$ cat src/rtl/pipe_ctrl_chain_if.sv
// Bundle of the pipeline-backbone signals: per-stage load slices and controls in,
// stage contents, freeze vector, forwarding selects and load-use stall out.
interface pipe_ctrl_chain_if #(
    parameter int DATA_W = 32,
    parameter int STAGES = 4,
    parameter int REG_AW = 5
);
    localparam int SEL_W = $clog2(STAGES + 1);

    logic [STAGES*DATA_W-1:0] nxt_data;
    logic [STAGES*REG_AW-1:0] nxt_dest;
    logic [STAGES-1:0]        nxt_wr;
    logic [STAGES-1:0]        nxt_ld;
    logic                     in_valid;
    logic [STAGES-1:0]        hold_req;
    logic                     flush_en;
    logic [SEL_W-1:0]         flush_cnt;
    logic [REG_AW-1:0]        dec_rs;
    logic [REG_AW-1:0]        dec_rt;
    logic [REG_AW-1:0]        ex_rs;
    logic [REG_AW-1:0]        ex_rt;

    logic [STAGES*DATA_W-1:0] stg_data;
    logic [STAGES*REG_AW-1:0] stg_dest;
    logic [STAGES-1:0]        stg_valid;
    logic [STAGES-1:0]        stg_wr;
    logic [STAGES-1:0]        frz;
    logic [SEL_W-1:0]         fwd_a_sel;
    logic [SEL_W-1:0]         fwd_b_sel;
    logic                     hazard_stall;

    modport master (
        output nxt_data, nxt_dest, nxt_wr, nxt_ld, in_valid, hold_req,
               flush_en, flush_cnt, dec_rs, dec_rt, ex_rs, ex_rt,
        input  stg_data, stg_dest, stg_valid, stg_wr, frz,
               fwd_a_sel, fwd_b_sel, hazard_stall
    );

    modport slave (
        input  nxt_data, nxt_dest, nxt_wr, nxt_ld, in_valid, hold_req,
               flush_en, flush_cnt, dec_rs, dec_rt, ex_rs, ex_rt,
        output stg_data, stg_dest, stg_valid, stg_wr, frz,
               fwd_a_sel, fwd_b_sel, hazard_stall
    );
endinterface

$ cat src/rtl/pipe_ctrl_chain.sv
// Pipeline-register backbone: stage regs with valid, stall chain, bubbles, branch flush,
// hazard detection. Define PIPE_FWD_EN for operand forwarding; otherwise full interlock.
module pipe_ctrl_chain #(
    parameter int DATA_W = 32,
    parameter int STAGES = 4,
    parameter int REG_AW = 5,
    parameter int CONS   = 1
) (
    input  logic             Clk,
    input  logic             Reset,
    pipe_ctrl_chain_if.slave bus
);
    localparam int SEL_W = $clog2(STAGES + 1);

    logic [DATA_W-1:0] data_q [STAGES];
    logic [DATA_W-1:0] data_d [STAGES];
    logic [REG_AW-1:0] dest_q [STAGES];
    logic [REG_AW-1:0] dest_d [STAGES];
    logic [STAGES-1:0] valid_q, valid_d;
    logic [STAGES-1:0] wr_q, wr_d;
    logic [STAGES-1:0] ld_q, ld_d;

    logic [STAGES-1:0] frz;
    logic [STAGES-1:0] flush_mask;
    logic [SEL_W-1:0]  fwd_a, fwd_b;
    logic              hazard;

    // A stall in an older stage freezes every younger stage behind it.
    always_comb begin
        frz = '0;
        frz[STAGES-1] = bus.hold_req[STAGES-1];
        for (int k = STAGES - 2; k >= 0; k--) begin
            frz[k] = bus.hold_req[k] | frz[k+1];
        end
    end

    always_comb begin
        flush_mask = '0;
        if (bus.flush_en && (bus.flush_cnt != '0) && (bus.flush_cnt <= SEL_W'(STAGES))) begin
            for (int k = 0; k < STAGES; k++) begin
                flush_mask[k] = (SEL_W'(k) < bus.flush_cnt);
            end
        end
    end

    always_comb begin
        // NOTE: every variable gets its hold value before any branch, so no path infers a latch.
        for (int k = 0; k < STAGES; k++) begin
            data_d[k] = data_q[k];
            dest_d[k] = dest_q[k];
        end
        valid_d = valid_q;
        wr_d    = wr_q;
        ld_d    = ld_q;

        if (!frz[0]) begin
            data_d[0]  = bus.nxt_data[0 +: DATA_W];
            dest_d[0]  = bus.nxt_dest[0 +: REG_AW];
            wr_d[0]    = bus.nxt_wr[0];
            ld_d[0]    = bus.nxt_ld[0];
            valid_d[0] = bus.in_valid;
        end

        for (int k = 1; k < STAGES; k++) begin
            if (frz[k]) begin
                valid_d[k] = valid_q[k];
            end else if (frz[k-1]) begin
                valid_d[k] = 1'b0;
                wr_d[k]    = 1'b0;
                ld_d[k]    = 1'b0;
            end else begin
                data_d[k]  = bus.nxt_data[k*DATA_W +: DATA_W];
                dest_d[k]  = bus.nxt_dest[k*REG_AW +: REG_AW];
                wr_d[k]    = bus.nxt_wr[k];
                ld_d[k]    = bus.nxt_ld[k];
                valid_d[k] = valid_q[k-1];
            end
        end

        // Squashed stages keep their payload but lose every control bit.
        for (int k = 0; k < STAGES; k++) begin
            if (flush_mask[k]) begin
                valid_d[k] = 1'b0;
                wr_d[k]    = 1'b0;
                ld_d[k]    = 1'b0;
            end
        end
    end

    // NOTE: state updates use non-blocking assignments, and Reset is tested first so it beats flush and hold.
    always_ff @(posedge Clk) begin
        if (Reset) begin
            for (int k = 0; k < STAGES; k++) begin
                data_q[k] <= '0;
                dest_q[k] <= '0;
            end
            valid_q <= '0;
            wr_q    <= '0;
            ld_q    <= '0;
        end else begin
            data_q  <= data_d;
            dest_q  <= dest_d;
            valid_q <= valid_d;
            wr_q    <= wr_d;
            ld_q    <= ld_d;
        end
    end

`ifdef PIPE_FWD_EN
    // Scan oldest to youngest so the youngest matching producer is the one kept.
    function automatic logic [SEL_W-1:0] fwd_pick(input logic [REG_AW-1:0] src);
        fwd_pick = '0;
        if (src != '0) begin
            for (int k = STAGES - 1; k > CONS; k--) begin
                if (valid_q[k] && wr_q[k] && (dest_q[k] == src)) begin
                    fwd_pick = SEL_W'(k);
                end
            end
        end
    endfunction

    always_comb begin
        fwd_a  = fwd_pick(bus.ex_rs);
        fwd_b  = fwd_pick(bus.ex_rt);
        hazard = valid_q[CONS] && ld_q[CONS] && wr_q[CONS] && (dest_q[CONS] != '0) &&
                 ((dest_q[CONS] == bus.dec_rs) || (dest_q[CONS] == bus.dec_rt));
    end
`else
    // Without bypassing, any in-flight writer of a decode source must drain first.
    always_comb begin
        fwd_a  = '0;
        fwd_b  = '0;
        hazard = 1'b0;
        for (int k = CONS; k < STAGES; k++) begin
            if (valid_q[k] && wr_q[k] && (dest_q[k] != '0) &&
                ((dest_q[k] == bus.dec_rs) || (dest_q[k] == bus.dec_rt))) begin
                hazard = 1'b1;
            end
        end
    end
`endif

    for (genvar g = 0; g < STAGES; g++) begin : g_pack
        assign bus.stg_data[g*DATA_W +: DATA_W] = data_q[g];
        assign bus.stg_dest[g*REG_AW +: REG_AW] = dest_q[g];
    end

    assign bus.stg_valid    = valid_q;
    assign bus.stg_wr       = wr_q & valid_q;
    assign bus.frz          = frz;
    assign bus.fwd_a_sel    = fwd_a;
    assign bus.fwd_b_sel    = fwd_b;
    assign bus.hazard_stall = hazard;
endmodule

$ cat src/flat_wrapper.sv
// flat-port wrapper written by rule: the top's interface ports become plain ports
module pipe_ctrl_chain_flat 
#(
    parameter int DATA_W = 32,
    parameter int STAGES = 4,
    parameter int REG_AW = 5,
    parameter int CONS   = 1
)
  (Clk, Reset, bus_nxt_data, bus_nxt_dest, bus_nxt_wr, bus_nxt_ld, bus_in_valid, bus_hold_req, bus_flush_en, bus_flush_cnt, bus_dec_rs, bus_dec_rt, bus_ex_rs, bus_ex_rt, bus_stg_data, bus_stg_dest, bus_stg_valid, bus_stg_wr, bus_frz, bus_fwd_a_sel, bus_fwd_b_sel, bus_hazard_stall);
  pipe_ctrl_chain_if #(.DATA_W(DATA_W), .STAGES(STAGES), .REG_AW(REG_AW)) bus_i ();
  input  logic Clk;
  input  logic Reset;
  input wire logic [$bits(bus_i.nxt_data)-1:0] bus_nxt_data;
  input wire logic [$bits(bus_i.nxt_dest)-1:0] bus_nxt_dest;
  input wire logic [$bits(bus_i.nxt_wr)-1:0] bus_nxt_wr;
  input wire logic [$bits(bus_i.nxt_ld)-1:0] bus_nxt_ld;
  input wire logic [$bits(bus_i.in_valid)-1:0] bus_in_valid;
  input wire logic [$bits(bus_i.hold_req)-1:0] bus_hold_req;
  input wire logic [$bits(bus_i.flush_en)-1:0] bus_flush_en;
  input wire logic [$bits(bus_i.flush_cnt)-1:0] bus_flush_cnt;
  input wire logic [$bits(bus_i.dec_rs)-1:0] bus_dec_rs;
  input wire logic [$bits(bus_i.dec_rt)-1:0] bus_dec_rt;
  input wire logic [$bits(bus_i.ex_rs)-1:0] bus_ex_rs;
  input wire logic [$bits(bus_i.ex_rt)-1:0] bus_ex_rt;
  output wire logic [$bits(bus_i.stg_data)-1:0] bus_stg_data;
  output wire logic [$bits(bus_i.stg_dest)-1:0] bus_stg_dest;
  output wire logic [$bits(bus_i.stg_valid)-1:0] bus_stg_valid;
  output wire logic [$bits(bus_i.stg_wr)-1:0] bus_stg_wr;
  output wire logic [$bits(bus_i.frz)-1:0] bus_frz;
  output wire logic [$bits(bus_i.fwd_a_sel)-1:0] bus_fwd_a_sel;
  output wire logic [$bits(bus_i.fwd_b_sel)-1:0] bus_fwd_b_sel;
  output wire logic [$bits(bus_i.hazard_stall)-1:0] bus_hazard_stall;
  assign bus_i.nxt_data = bus_nxt_data;
  assign bus_i.nxt_dest = bus_nxt_dest;
  assign bus_i.nxt_wr = bus_nxt_wr;
  assign bus_i.nxt_ld = bus_nxt_ld;
  assign bus_i.in_valid = bus_in_valid;
  assign bus_i.hold_req = bus_hold_req;
  assign bus_i.flush_en = bus_flush_en;
  assign bus_i.flush_cnt = bus_flush_cnt;
  assign bus_i.dec_rs = bus_dec_rs;
  assign bus_i.dec_rt = bus_dec_rt;
  assign bus_i.ex_rs = bus_ex_rs;
  assign bus_i.ex_rt = bus_ex_rt;
  assign bus_stg_data = bus_i.stg_data;
  assign bus_stg_dest = bus_i.stg_dest;
  assign bus_stg_valid = bus_i.stg_valid;
  assign bus_stg_wr = bus_i.stg_wr;
  assign bus_frz = bus_i.frz;
  assign bus_fwd_a_sel = bus_i.fwd_a_sel;
  assign bus_fwd_b_sel = bus_i.fwd_b_sel;
  assign bus_hazard_stall = bus_i.hazard_stall;
  pipe_ctrl_chain #(.DATA_W(DATA_W), .STAGES(STAGES), .REG_AW(REG_AW), .CONS(CONS)) u_core (.Clk(Clk), .Reset(Reset), .bus(bus_i));
endmodule
$ cat config.mk
export PLATFORM = ihp-sg13g2
export DESIGN_NAME = pipe_ctrl_chain_flat
export DESIGN_NICKNAME = d
export VERILOG_FILES = /design/src/rtl/pipe_ctrl_chain_if.sv /design/src/rtl/pipe_ctrl_chain.sv /design/src/flat_wrapper.sv
export SDC_FILE = /design/constraint.sdc
export NUM_CORES = 1
export LEC_CHECK = 0
export ABC_AREA = 1
export BUFFER_PORTS_ARGS = -buffer_cell sg13g2_buf_1
export CAP_MARGIN = 5
export CORE_MARGIN = 22
export CORE_UTILIZATION = 52
export CTS_CLUSTER_SIZE = 8
export DETAILED_ROUTE_END_ITERATION = 10
export MAX_ROUTING_LAYER = Metal4
export PLACE_DENSITY = 0.89
export SLEW_MARGIN = 10
export SYNTH_ARGS = -nofsm -noshare
export SYNTH_HDL_FRONTEND = slang
export SYNTH_SLANG_ARGS = --single-unit
export TNS_END_PERCENT = 100
$ cat constraint.sdc
create_clock -name Clk -period 2 [get_ports Clk]
set_input_delay 0.3 -clock Clk [delete_from_list [all_inputs] [get_ports Clk]]
set_output_delay 0.3 -clock Clk [all_outputs]
set_load 0.01 [all_outputs]
==> results of run 1 <==
-- cells by family (layout without fill, tap and decap cells) --
logic type      Yosys count  in the layout
buf+inv                 218            630
simple gates             55             55
xor+xnor                 30             30
compound gates          311            311
flops                   156            156
other cells               2            162
-- synthesized netlist by cell type (all sizes together) --
cell type | count | area [sq um]
a21oi | 155 | 1406
a22oi | 6 | 65.09
buf | 57 | 522.5
dfrbpq | 156 | 7642
inv | 161 | 880.0
nand2 | 27 | 196.0
nand2b | 1 | 9.072
nand3 | 2 | 18.14
nor2 | 21 | 156.0
nor2b | 1 | 9.072
nor3 | 1 | 9.072
nor4 | 2 | 21.77
o21ai | 150 | 1361
tiehi | 1 | 7.258
tielo | 1 | 7.258
xnor2 | 20 | 290.3
xor2 | 10 | 145.2
-- power groups by stage --
stage | combinational (mW) | clock [mW] | sequential, mW
finish | 0.500 | 3.41 | 4.45
global route | 0.560 | 3.60 | 4.46
CTS | 0.492 | 3.44 | 4.45
detailed placement | 0.484 | 0 | 4.48
global placement | 0.465 | 0 | 4.48
floorplan | 0.231 | 0 | 4.50
-- area by class of cell --
class / count / area [sq um]
flip-flops and latches: 156 / 7642
fillers: 1058 / 6310
multi-input cells: 396 / 3687
repair buffers: 416 / 3030
clock buffers: 49 / 1504
tie cells: 162 / 1176
inverters: 161 / 880.0
clock inverters: 4 / 21.77
-- routing by layer --
| metal | part of all wire | vias to the layer above | routed length [um] |
|---|---|---|---|
| Metal4 | 0.051 | 0 | 1751 |
| Metal5 | 0 | - | 0 |
| Metal1 | - | 3588 | - |
| Metal2 | 0.53 | 3058 | 18290 |
| Metal3 | 0.42 | 239 | 14510 |
-- state kept, by name, indices dropped and copies added, names as in the netlist --
| register | count |
|---|---|
| u_core.bus.stg_dest | 20 |
| u_core.wr_q | 4 |
| u_core.bus.stg_valid | 4 |
| u_core.bus.stg_data | 128 |
-- worst register-to-register path: cells and delay by family, from the launching register on --
kind | cells | stage delay [ns]
AOI/OAI and AO/OA | 2 | 0.20
DFF | 1 | 0.26
-- worst paths after layout --
kind,endpoint,cells past startpoint
worst min-delay path,u_core.bus.stg_data[104]$_SDFFE_PP0P_,3
worst min register to register,u_core.bus.stg_data[45]$_SDFFE_PP0P_,2
worst max register to register,u_core.bus.stg_dest[14]$_SDFFE_PP0P_,2
worst max-delay path,bus_hazard_stall,8
-- stage by stage --
| stage | cell area, sq um | setup slack (ns) | std cells | hold WS, ns |
|---|---|---|---|---|
| after CTS | 17940 | 0.4127 | 1344 | 0.07037 |
| after detailed placement | 16410 | 0.3548 | 1291 | 0.2770 |
| after global routing | 17940 | 0.2897 | 1344 | 0.06903 |
| after floorplan | 13910 | 0.8175 | 932 | 0.2748 |
| after global placement | 16410 | 0.3993 | 1290 | 0.2723 |
| final | 17940 | 0.4240 | 1344 | 0.09248 |
==> implementation parameters, run 1 <==
Parameter                              Value

Critical path
  Startpoint of the most critical register-to-register path ... u_core.bus.stg_dest[14]$_SDFFE_PP0P_
  Slowest stage cell on the critical path ... sg13g2_dfrbpq_1
  Worst setup path category ... reg -> out
  Number of buffer and inverter instances along the worst setup path ... 1
  Critical path launch point type ... flop
  Most numerous cell on the critical path ... sg13g2_nand2_1
  Critical path endpoint category ... output pin
  Critical path arrival ... 1.28 ns
  Critical path cell sequence ... xnor2_1 > nand2_1 > nor2_1 > nand2_1 > nand2_1 > nand2_1 > nand3_1 > buf_1
  Worst setup startpoint ... u_core.bus.stg_dest[15]$_SDFFE_PP0P_
  Kind of cell adding the most delay to the critical path ... simple AND/OR/NAND/NOR gates
  Required time reported for the critical path endpoint ... 1.70 ns
  R2R setup slack ... 1.42 ns
  Largest fanout of any net on the critical path ... 5
  Max stage delay on crit path ... 0.25 ns

Synth
  Share of the synthesized area in compound gates (AO/OA/AOI/OAI) ... 0.2222
  Post-Synthesis Cells ... slightly below 800
  Multiplexer area fraction after synthesis ... 0
  Number of storage elements in the synthesis netlist ... approximately 160
  Total number of yosys warnings ... 1
  Number of different library cells in the post-synthesis netlist ... 22
  Post-synth design cell area ... between 10000 and 15000 sq um
  Proportion of synthesized chip area in sequential cells ... 0.5996
  Synthesized-area fraction occupied by and/or/nand/nor cells ... 0.03288
  Post-synthesis average cell area ... 16.51 sq um
  Largest family of logic cells by synthesized area ... compound AO/OA/AOI/OAI gates
  XOR/XNOR Fraction of Synth Area ... 0.03416

Outcome
  Violated checks ... max-fanout violations
  Run status ... finished with violations

Placement
  Buffers on Ports ... around 330
  Detailed-placement wirelength estimate ... 28150 um
  Final GP Congestion ... 0.7699

Floorplan
  Die span in x ... 200.6 um
  I/O pins ... 354
  Die Area ... 40220 sq um
  Site Rows ... 41
  Die boundary height ... 200.6 um
  Placeable core region ... about 24000 sq um
  Well Taps ... 0
  Initial Utilization ... 0.5256

Layout
  Fraction of the core area covered by cells at the end of the flow ... 0.7398
  Most frequent cells in the layout ... 410 x sg13g2_buf_1, 163 x sg13g2_inv_1, 156 x sg13g2_dfrbpq_1, 156 x sg13g2_tiehi, 155 x sg13g2_a21oi_1
  Ratio of cells with drive above 1 in the final layout ... 0.04315
  Antenna diode count ... 0
  Total Nets Final ... roughly 1500
  Commonest non-fill, non-tap cell in the layout ... sg13g2_buf_1
  Post-synthesis to final-layout area growth ... 40.75%

Power and ir drop
  Cell Pwr Density ... 466.1 nW/um^2
  Relative contribution of the clock network to total power ... 0.408
  Tot Pwr ... 8.361 mW
  Worst vdd rail ir drop ... 5.506 mV
  Fraction of power consumed by combinational cells ... 0.060
  Net Sw Power ... 1.405 mW
  Leakage power of the design ... 513.6 nW
  Share of power burned in registers ... 0.532
  Cell-internal power ... 6.956 mW
  Net Sw Frac ... 0.1681

Routing
  Vias/cell ... 5.123
  Wire length per cell after detailed routing ... 25.71 um
  Number of vias in the routed layout ... a little under 7000
  Total Wirelength ... about 35000 um
  Iter 0 DRT Violations ... 398
  Number of iterations in the first detailed-routing pass ... 5
  Number of antenna-violating nets in the routed design ... 0
  Post-route DRC ... 0

Global routing
  Overflow after GRT ... 0
  Most utilized layer in the global route result ... Metal2
  Global routing Metal4 resource utilization ... 0.004384
  Wire length of the first global-routing pass ... 50500 um
  Overall Global Routing Usage ... 0.1574
  Initial antenna violation count ... 0
  Largest net degree at the start of global routing ... 17
  Grt Metal3 use ... 0.1634
  GR Layer Usage Metal2 ... 0.3025
  Number of global-route vias before repair ... 6806

Timing
  Transition time at the pin with the least slew margin ... 0.2239 ns
  Aggregate negative setup slack ... 0 ns
  Final setup viols ... 0
  Pins over their slew limit ... 0
  Slew margin rel. ... 0.9107
  Setup repair after global routing missed its margin ... no
  Final period utilization ... 0.7880
  Maximum achievable frequency ... 634.5 MHz
  Shortest clock period the worst path allows after layout ... 1.576 ns
  Worst Clk Skew ... 0.002760 ns
  Number of max-fanout violations in the final report ... 1
  Hold violation count in the final report ... 0

Clock network
  Total clock buffers created by CTS ... 49
  Clock-pin slew of the registers on the worst-case setup and hold paths ... roughly 0.030 ns
  Clock latency of the later-clocked register in the worst-skew pair ... 0.37 ns
  Maximum level of the CTS H-tree ... 5
  Post-CTS setup buffer count ... 0
  Post-cts hold buffer count ... 0
  Buffer type at the clock tree root ... sg13g2_buf_8
  Buffers from clock root to sink, at most ... 3
  Clock sink total ... around 160
  Post-CTS Resized ... 0
  CTS tree ... done

Hold path
  Classification of the worst-slack hold path ... in -> reg
  Critical hold path startpoint ... bus_nxt_data[104]

Run
  Number of maximum-capacitance violations ... 0
Note: power is estimated with default switching activity, not from simulation.
==> inputs of run 2 (changes only) <==
CORE_UTILIZATION = 44   (was 52)
PLACE_DENSITY = 0.8   (was 0.89)
clock period = 1.35 ns   (was 2 ns; I/O delays follow)
==> run 2 against run 1 <==
The run ends with max-fanout violations, negative setup slack unresolved. Worst hold slack worse by 0.086 ns. First-iteration DRC count is 28% higher. Count of clock-buffer cells in the layout stayed put. Via count is 7.4% higher. Non-clock buffer count is 92 higher. Clock power is 49% higher. Register-to-register slack worse by 0.69 ns. Sequential power is 48% higher. Power is 51% higher. Highest routed layer unchanged.
==> implementation parameters, run 2 (same netlist as run 1, synthesis figures left out) <==
Parameter                              Value

Outcome
  Run status ... finished with violations
  Violated checks ... max-fanout violations, negative setup slack

Critical path
  R2R setup slack ... 0.73 ns (-0.69 ns)
  Worst setup path category ... reg -> out
  Largest fanout of any net on the critical path ... 5 (unchanged)
  Required time reported for the critical path endpoint ... 1.15 ns (-0.55 ns)
  Critical path endpoint category ... output pin
  Worst reg2reg endpoint ... u_core.bus.stg_dest[13]$_SDFFE_PP0P_
  Count of cells along the worst register-to-register path ... 4 (+2)
  Critical path launch point type ... flop
  Critical path arrival ... 1.16 ns (-0.12 ns)
  Startpoint of the most critical register-to-register path ... u_core.bus.stg_dest[13]$_SDFFE_PP0P_

Clock network
  Buffers from clock root to sink, at most ... 3 (unchanged)
  Buffer type at the clock tree root ... sg13g2_buf_8
  Total clock buffers created by CTS ... 49 (unchanged)
  Maximum level of the CTS H-tree ... 5 (unchanged)
  Clock latency of the later-clocked register in the worst-skew pair ... 0.36 ns (about the same)
  Clock-pin slew of the registers on the worst-case setup and hold paths ... 0.03 ns (about the same)
  CTS tree ... done
  Clock sink total ... 156 (unchanged)

Timing
  Number of max-fanout violations in the final report ... 1 (unchanged)
  Hold violation count in the final report ... 0 (unchanged)
  Shortest clock period the worst path allows after layout ... around 1.4 ns
  Final period utilization ... 1.012
  Aggregate negative setup slack ... -0.01592 ns (-0.01592 ns)
  Pins over their slew limit ... 0 (unchanged)
  Setup repair after global routing missed its margin ... yes
  Worst Clk Skew ... 0.001511 ns (-0.001249 ns)
  Minimum setup slack in the final design ... -0.01592 ns (-0.4399 ns)
  Slew margin rel. ... 0.9246 (+0.01389)
  Maximum achievable frequency ... 732.1 MHz
  Transition time at the pin with the least slew margin ... 0.1891 ns (-0.03482 ns)
  Final setup viols ... 1 (+1)

Global routing
  Largest net degree at the start of global routing ... 17 (unchanged)
  Wire length of the first global-routing pass ... 55780 um (+10%)
  Initial antenna violation count ... 0 (unchanged)
  Overflow after GRT ... 0 (unchanged)
  Overall Global Routing Usage ... 0.1511 (-0.006291)
  Number of global-route vias before repair ... 7532 (+11%)

Floorplan
  Placeable core region ... 28260 sq um (+17%)
  Site Rows ... 44 (+7.3%)
  Die boundary height ... 214.2 um (+6.8%)
  Well Taps ... 0 (unchanged)
  Initial Utilization ... 0.4510 (-0.07457)
  Die span in x ... 214.2 um (+6.8%)
  I/O pins ... 354 (unchanged)
  Die Area ... 45880 sq um (+14%)

Layout
  Number of flip-flops in the largest register ... 128 (unchanged)
  Total Nets Final ... 1621 (+6.0%)
  Commonest non-fill, non-tap cell in the layout ... sg13g2_buf_1
  Post-synthesis to final-layout area growth ... 51.72%
  Ratio of cells with drive above 1 in the final layout ... 0.06616 (+0.02300)
  Fin cells ... 1436 (+6.8%)
  Post-Layout Inst Area ... 19340 sq um (+7.8%)
  Most frequent cells in the layout ... 426 x sg13g2_buf_1, 163 x sg13g2_inv_1, 156 x sg13g2_tiehi
  Antenna diode count ... 0 (unchanged)
  Register Area ... 7669 sq um (+0.36%)
  Area of the multi-input gates ... 3730 sq um (+1.2%)
  Fill cell count ... 1332 (+26%)

Power and ir drop
  Cell Pwr Density ... 651.6 nW/um^2 (+40%)
  Worst vdd rail ir drop ... 6.375 mV (+16%)
  Leakage power of the design ... 694.8 nW (+35%)

Routing
  Uppermost metal layer occupied by signal nets ... Metal4
  Number of antenna-violating nets in the routed design ... 0 (unchanged)
  Vias/cell ... 5.150 (+0.53%)
  Total Wirelength ... 38400 um (+11%)
  Number of vias in the routed layout ... 7395 (+7.4%)
  Iter 0 DRT Violations ... 508 (+28%)
  Metal3 routed wirelength ... 16440 um (+13%)
  Metal4 wirelength from detailed routing ... 1578 um (-9.9%)
  Post-route DRC ... 0 (unchanged)
  Number of iterations in the first detailed-routing pass ... 4 (-1)
  Wire length per cell after detailed routing ... 26.74 um (+4.0%)
  Routed length on Metal2 ... 20390 um (+11%)

Placement
  DP Area ... 16560 sq um (+0.91%)
  Post-placement cell count ... 1301 (+0.77%)
  Buffers on Ports ... 333 (unchanged)
  Final GP Congestion ... 0.7571 (-1.7%)
  Detailed-placement wirelength estimate ... 28420 um (+0.96%)

Hold path
  Classification of the worst-slack hold path ... in -> reg
  Min-Delay Path Depth ... 3 (unchanged)
  Critical hold path startpoint ... bus_nxt_dest[12]
  Terminating pin of the worst hold path ... u_core.bus.stg_dest[12]$_SDFFE_PP0P_

Run
  Number of maximum-capacitance violations ... 0 (unchanged)
==> run 2: layout make-up <==
cell class,count,area share
Clock inverter,4,0.001126
Tie cell,162,0.06080
Sequential cell,156,0.3966
Multi-Input combinational cell,396,0.1929
Clock buffer,49,0.07778
Timing Repair Buffer,508,0.2253
Inverter,161,0.04551
==> run 2: worst max-delay path, stage by stage (launching register included) <==
cell and delay (ns):
sg13g2_dfrbpq_2 0.21, sg13g2_buf_1 0.09, sg13g2_xnor2_1 0.10, sg13g2_nand3_1 0.14, sg13g2_nand2_2 0.07, sg13g2_nand2_2 0.04
sg13g2_nand3_1 0.06, sg13g2_buf_2 0.10
==> run 2: metrics by stage <==
stage                 util  total power, mW  worst slack (ns)  hold WS, ns
floorplan                -            7.007            0.3299       0.2748
global route        0.6843            12.96          -0.09463     0.005082
global placement    0.5858            7.343           0.08463       0.2723
finish              0.6843            12.60          -0.01592     0.006198
detailed placement  0.5861            7.374           0.01300       0.2753
CTS                 0.6825            12.59         -0.003737    0.0003880
==> run 2: worst max path at each step <==
stage / startpoint / end / slack [ns] / depth (start not counted)
finish: u_core.bus.stg_dest[12]$_SDFFE_PP0P_ / bus_hazard_stall / -0.02 / 7
global route: u_core.bus.stg_dest[18]$_SDFFE_PP0P_ / bus_hazard_stall / -0.09 / 8
CTS: u_core.bus.stg_dest[6]$_SDFFE_PP0P_ / bus_hazard_stall / -0.004 / 8
detailed placement: bus_hold_req[3] / u_core.bus.stg_data[22]$_SDFFE_PP0N_ / 0.01 / 10
global placement: bus_hold_req[3] / u_core.bus.stg_dest[9]$_SDFFE_PP0P_ / 0.08 / 10
floorplan: bus_hold_req[3] / u_core.bus.stg_data[45]$_SDFFE_PP0P_ / 0.33 / 10
==> run 2: repair_timing <==
action                                  4_1_cts  5_1_grt
hold buffers                                 64        0
endpoints found under the setup margin        1        1
setup buffers                                15        3
pin swaps                                     6        5
resized for setup                            20        6
hold endpoints to repair                     64        0
==> run 2: layer usage <==
layer / track usage / up-vias
Metal1: - / 3767
Metal2: 0.2805 / 3408
Metal4: 0.006062 / 0
Metal5: - / -
Metal3: 0.1631 / 220
==> run 2: power by group <==
| group | internal, mW | switching, mW |
|---|---|---|
| logic | 0.397 | 0.517 |
| registers | 6.52 | 0.0811 |
| clock network | 3.52 | 1.57 |
==> inputs of run 3 (changes only) <==
RECOVER_POWER = 50   (was default)
==> run 3 against run 2 <==
The run still ends with max-fanout violations, negative setup slack unresolved. Global-route usage unchanged. Critical endpoint unchanged. Die area unchanged. Count of clock-buffer cells in the layout unchanged. Worst hold slack improved by 0.00056 ns. Core utilization decreased by 0.15 points.
==> implementation parameters, run 3 (same netlist as run 1, synthesis figures left out) <==
Parameter                              Value

Hold path
  Critical hold path startpoint ... bus_nxt_dest[12]
  Classification of the worst-slack hold path ... in -> reg
  Min-Delay Path Depth ... 3 (unchanged)

Routing
  Number of antenna-violating nets in the routed design ... 0 (unchanged)
  Number of iterations in the first detailed-routing pass ... 4 (unchanged)
  Post-route DRC ... 0 (unchanged)
  Iter 0 DRT Violations ... 446 (-12%)
  Vias/cell ... 5.137 (-0.24%)
  Number of vias in the routed layout ... 7377 (-0.24%)
  Total Wirelength ... 38430 um (about the same)
  Wire length per cell after detailed routing ... 26.76 um (about the same)

Timing
  Setup repair after global routing missed its margin ... yes
  Pins over their slew limit ... 0 (unchanged)
  Hold violation count in the final report ... 0 (unchanged)
  Shortest clock period the worst path allows after layout ... 1.365 ns (-0.0006061 ns)
  Maximum achievable frequency ... 732.4 MHz (about the same)
  Minimum setup slack in the final design ... -0.01531 ns (+0.0006061 ns)
  Number of max-fanout violations in the final report ... 1 (unchanged)
  Final period utilization ... 1.011 (about the same)
  Final setup viols ... 1 (unchanged)
  Worst Clk Skew ... 0.001663 ns (+0.0001520 ns)
  Transition time at the pin with the least slew margin ... 0.2062 ns (+0.01710 ns)
  Slew margin rel. ... 0.9178 (-0.006821)

Power and ir drop
  Cell Pwr Density ... 652.8 nW/um^2 (+0.19%)
  Leakage power of the design ... 696.3 nW (+0.21%)
  Worst vdd rail ir drop ... 6.353 mV (-0.34%)

Clock network
  Clock latency of the later-clocked register in the worst-skew pair ... 0.36 ns (about the same)
  Buffers from clock root to sink, at most ... 3 (unchanged)
  Buffer type at the clock tree root ... sg13g2_buf_8
  Clock sink total ... 156 (unchanged)
  Clock-pin slew of the registers on the worst-case setup and hold paths ... 0.03 ns (about the same)
  Total clock buffers created by CTS ... 49 (unchanged)
  CTS tree ... done
  Maximum level of the CTS H-tree ... 5 (unchanged)

Placement
  Buffers on Ports ... 333 (unchanged)
  DP Area ... 16560 sq um (unchanged)
  Worst slack after detailed placement ... 0.01300 ns (unchanged)
  Detailed-placement wirelength estimate ... 28420 um (unchanged)
  Final GP Congestion ... 0.7571 (unchanged)

Global routing
  Wire length of the first global-routing pass ... 55780 um (unchanged)
  Overall Global Routing Usage ... 0.1511 (unchanged)
  Initial antenna violation count ... 0 (unchanged)
  Number of global-route vias before repair ... 7532 (unchanged)
  Overflow after GRT ... 0 (unchanged)
  Largest net degree at the start of global routing ... 17 (unchanged)

Layout
  Commonest non-fill, non-tap cell in the layout ... sg13g2_buf_1
  Post-synthesis to final-layout area growth ... 51.39%
  Post-Layout Inst Area ... 19300 sq um (-0.22%)
  Total Nets Final ... 1621 (unchanged)
  Number of flip-flops in the largest register ... 128 (unchanged)
  Antenna diode count ... 0 (unchanged)
  Most frequent cells in the layout ... 432 x sg13g2_buf_1, 163 x sg13g2_inv_1, 156 x sg13g2_tiehi
  Ratio of cells with drive above 1 in the final layout ... 0.06198 (-0.004178)

Floorplan
  Die span in x ... 214.2 um (unchanged)
  I/O pins ... 354 (unchanged)
  Site Rows ... 44 (unchanged)
  Die boundary height ... 214.2 um (unchanged)
  Well Taps ... 0 (unchanged)
  Placeable core region ... 28260 sq um (unchanged)
  Die Area ... 45880 sq um (unchanged)
  Initial Utilization ... 0.4510 (unchanged)

Run
  Number of maximum-capacitance violations ... 0 (unchanged)

Critical path
  Critical path endpoint category ... output pin
  Critical path cell sequence ... buf_1 > xnor2_1 > nand3_1 > nand2_2 > nand2_2 > nand3_1 > buf_2
  Largest fanout of any net on the critical path ... 5 (unchanged)
  Slowest stage cell on the critical path ... sg13g2_dfrbpq_2
  Critical path arrival ... 1.16 ns (about the same)
  Startpoint of the most critical register-to-register path ... u_core.bus.stg_dest[13]$_SDFFE_PP0P_
  Worst setup startpoint ... u_core.bus.stg_dest[12]$_SDFFE_PP0P_
  Max stage delay on crit path ... 0.21 ns (about the same)
  Required time reported for the critical path endpoint ... 1.15 ns (about the same)
  Count of cells along the worst register-to-register path ... 4 (unchanged)
  Worst setup path category ... reg -> out
  Critical path launch point type ... flop

Outcome
  Run status ... finished with violations
  Violated checks ... max-fanout violations, negative setup slack
-- run 3: path summary, 6_finish.rpt --
check | endpoint | slack [ns]
max | bus_hazard_stall | -0.02
min | u_core.bus.stg_dest[12]$_SDFFE_PP0P_ | 0.007
max reg2reg | u_core.bus.stg_dest[13]$_SDFFE_PP0P_ | 0.73
min reg2reg | u_core.bus.stg_data[58]$_SDFFE_PP0P_ | 0.28
-- run 3: metal layers --
| layer | GRT usage | wire length, um | vias up | share of wire |
|---|---|---|---|---|
| Metal2 | 0.2805 | 20580 | 3398 | 0.54 |
| Metal1 | - | - | 3767 | - |
| Metal5 | - | 0 | - | 0 |
| Metal4 | 0.006062 | 1418 | 0 | 0.037 |
| Metal3 | 0.1631 | 16430 | 212 | 0.43 |
-- run 3: repair_timing --
item / CTS / global route
hold endpoints to repair: 64 / 0
resized for setup: 20 / 6
hold buffers: 64 / 0
pin swaps: 6 / 5
setup buffers: 15 / 3
endpoints found under the setup margin: 1 / 1
-- run 3: where the power goes --
| part | internal [mW] | switching [mW] | total (mW) |
|---|---|---|---|
| combinational | 0.393 | 0.517 | 0.910 |
| clock | 3.52 | 1.57 | 5.09 |
| sequential | 6.52 | 0.0811 | 6.60 |
| total | 10.4 | 2.17 | 12.6 |
-- run 3: critical path, delay by kind of cell, from the launching register on --
family,cells,cell delay (ns)
buf+inv,2,0.19
flops,1,0.21
simple gates,4,0.31
xor+xnor,1,0.10
-- run 3: area by class of cell --
cell class	instances	area [sq um]
inverter	161	880.0
clock buffer	49	1504
clock inverter	4	21.77
tie	162	1176
multi-input combinational	396	3730
timing repair buffer	508	4315
fill	1335	8965
sequential	156	7669
-- run 3: per-stage QoR --
step / util / hold WS (ns) / instances / total power, mW / setup TNS, ns
detailed placement: 0.5861 / 0.2753 / 1301 / 7.374 / 0
CTS: 0.6825 / 0.0003880 / 1433 / 12.59 / -0.003737
global placement: 0.5858 / 0.2723 / 1300 / 7.343 / 0
finish: 0.6828 / 0.006761 / 1436 / 12.60 / -0.01531
floorplan: - / 0.2748 / 932 / 7.007 / 0
global route: 0.6828 / 0.005078 / 1436 / 12.95 / -0.1505
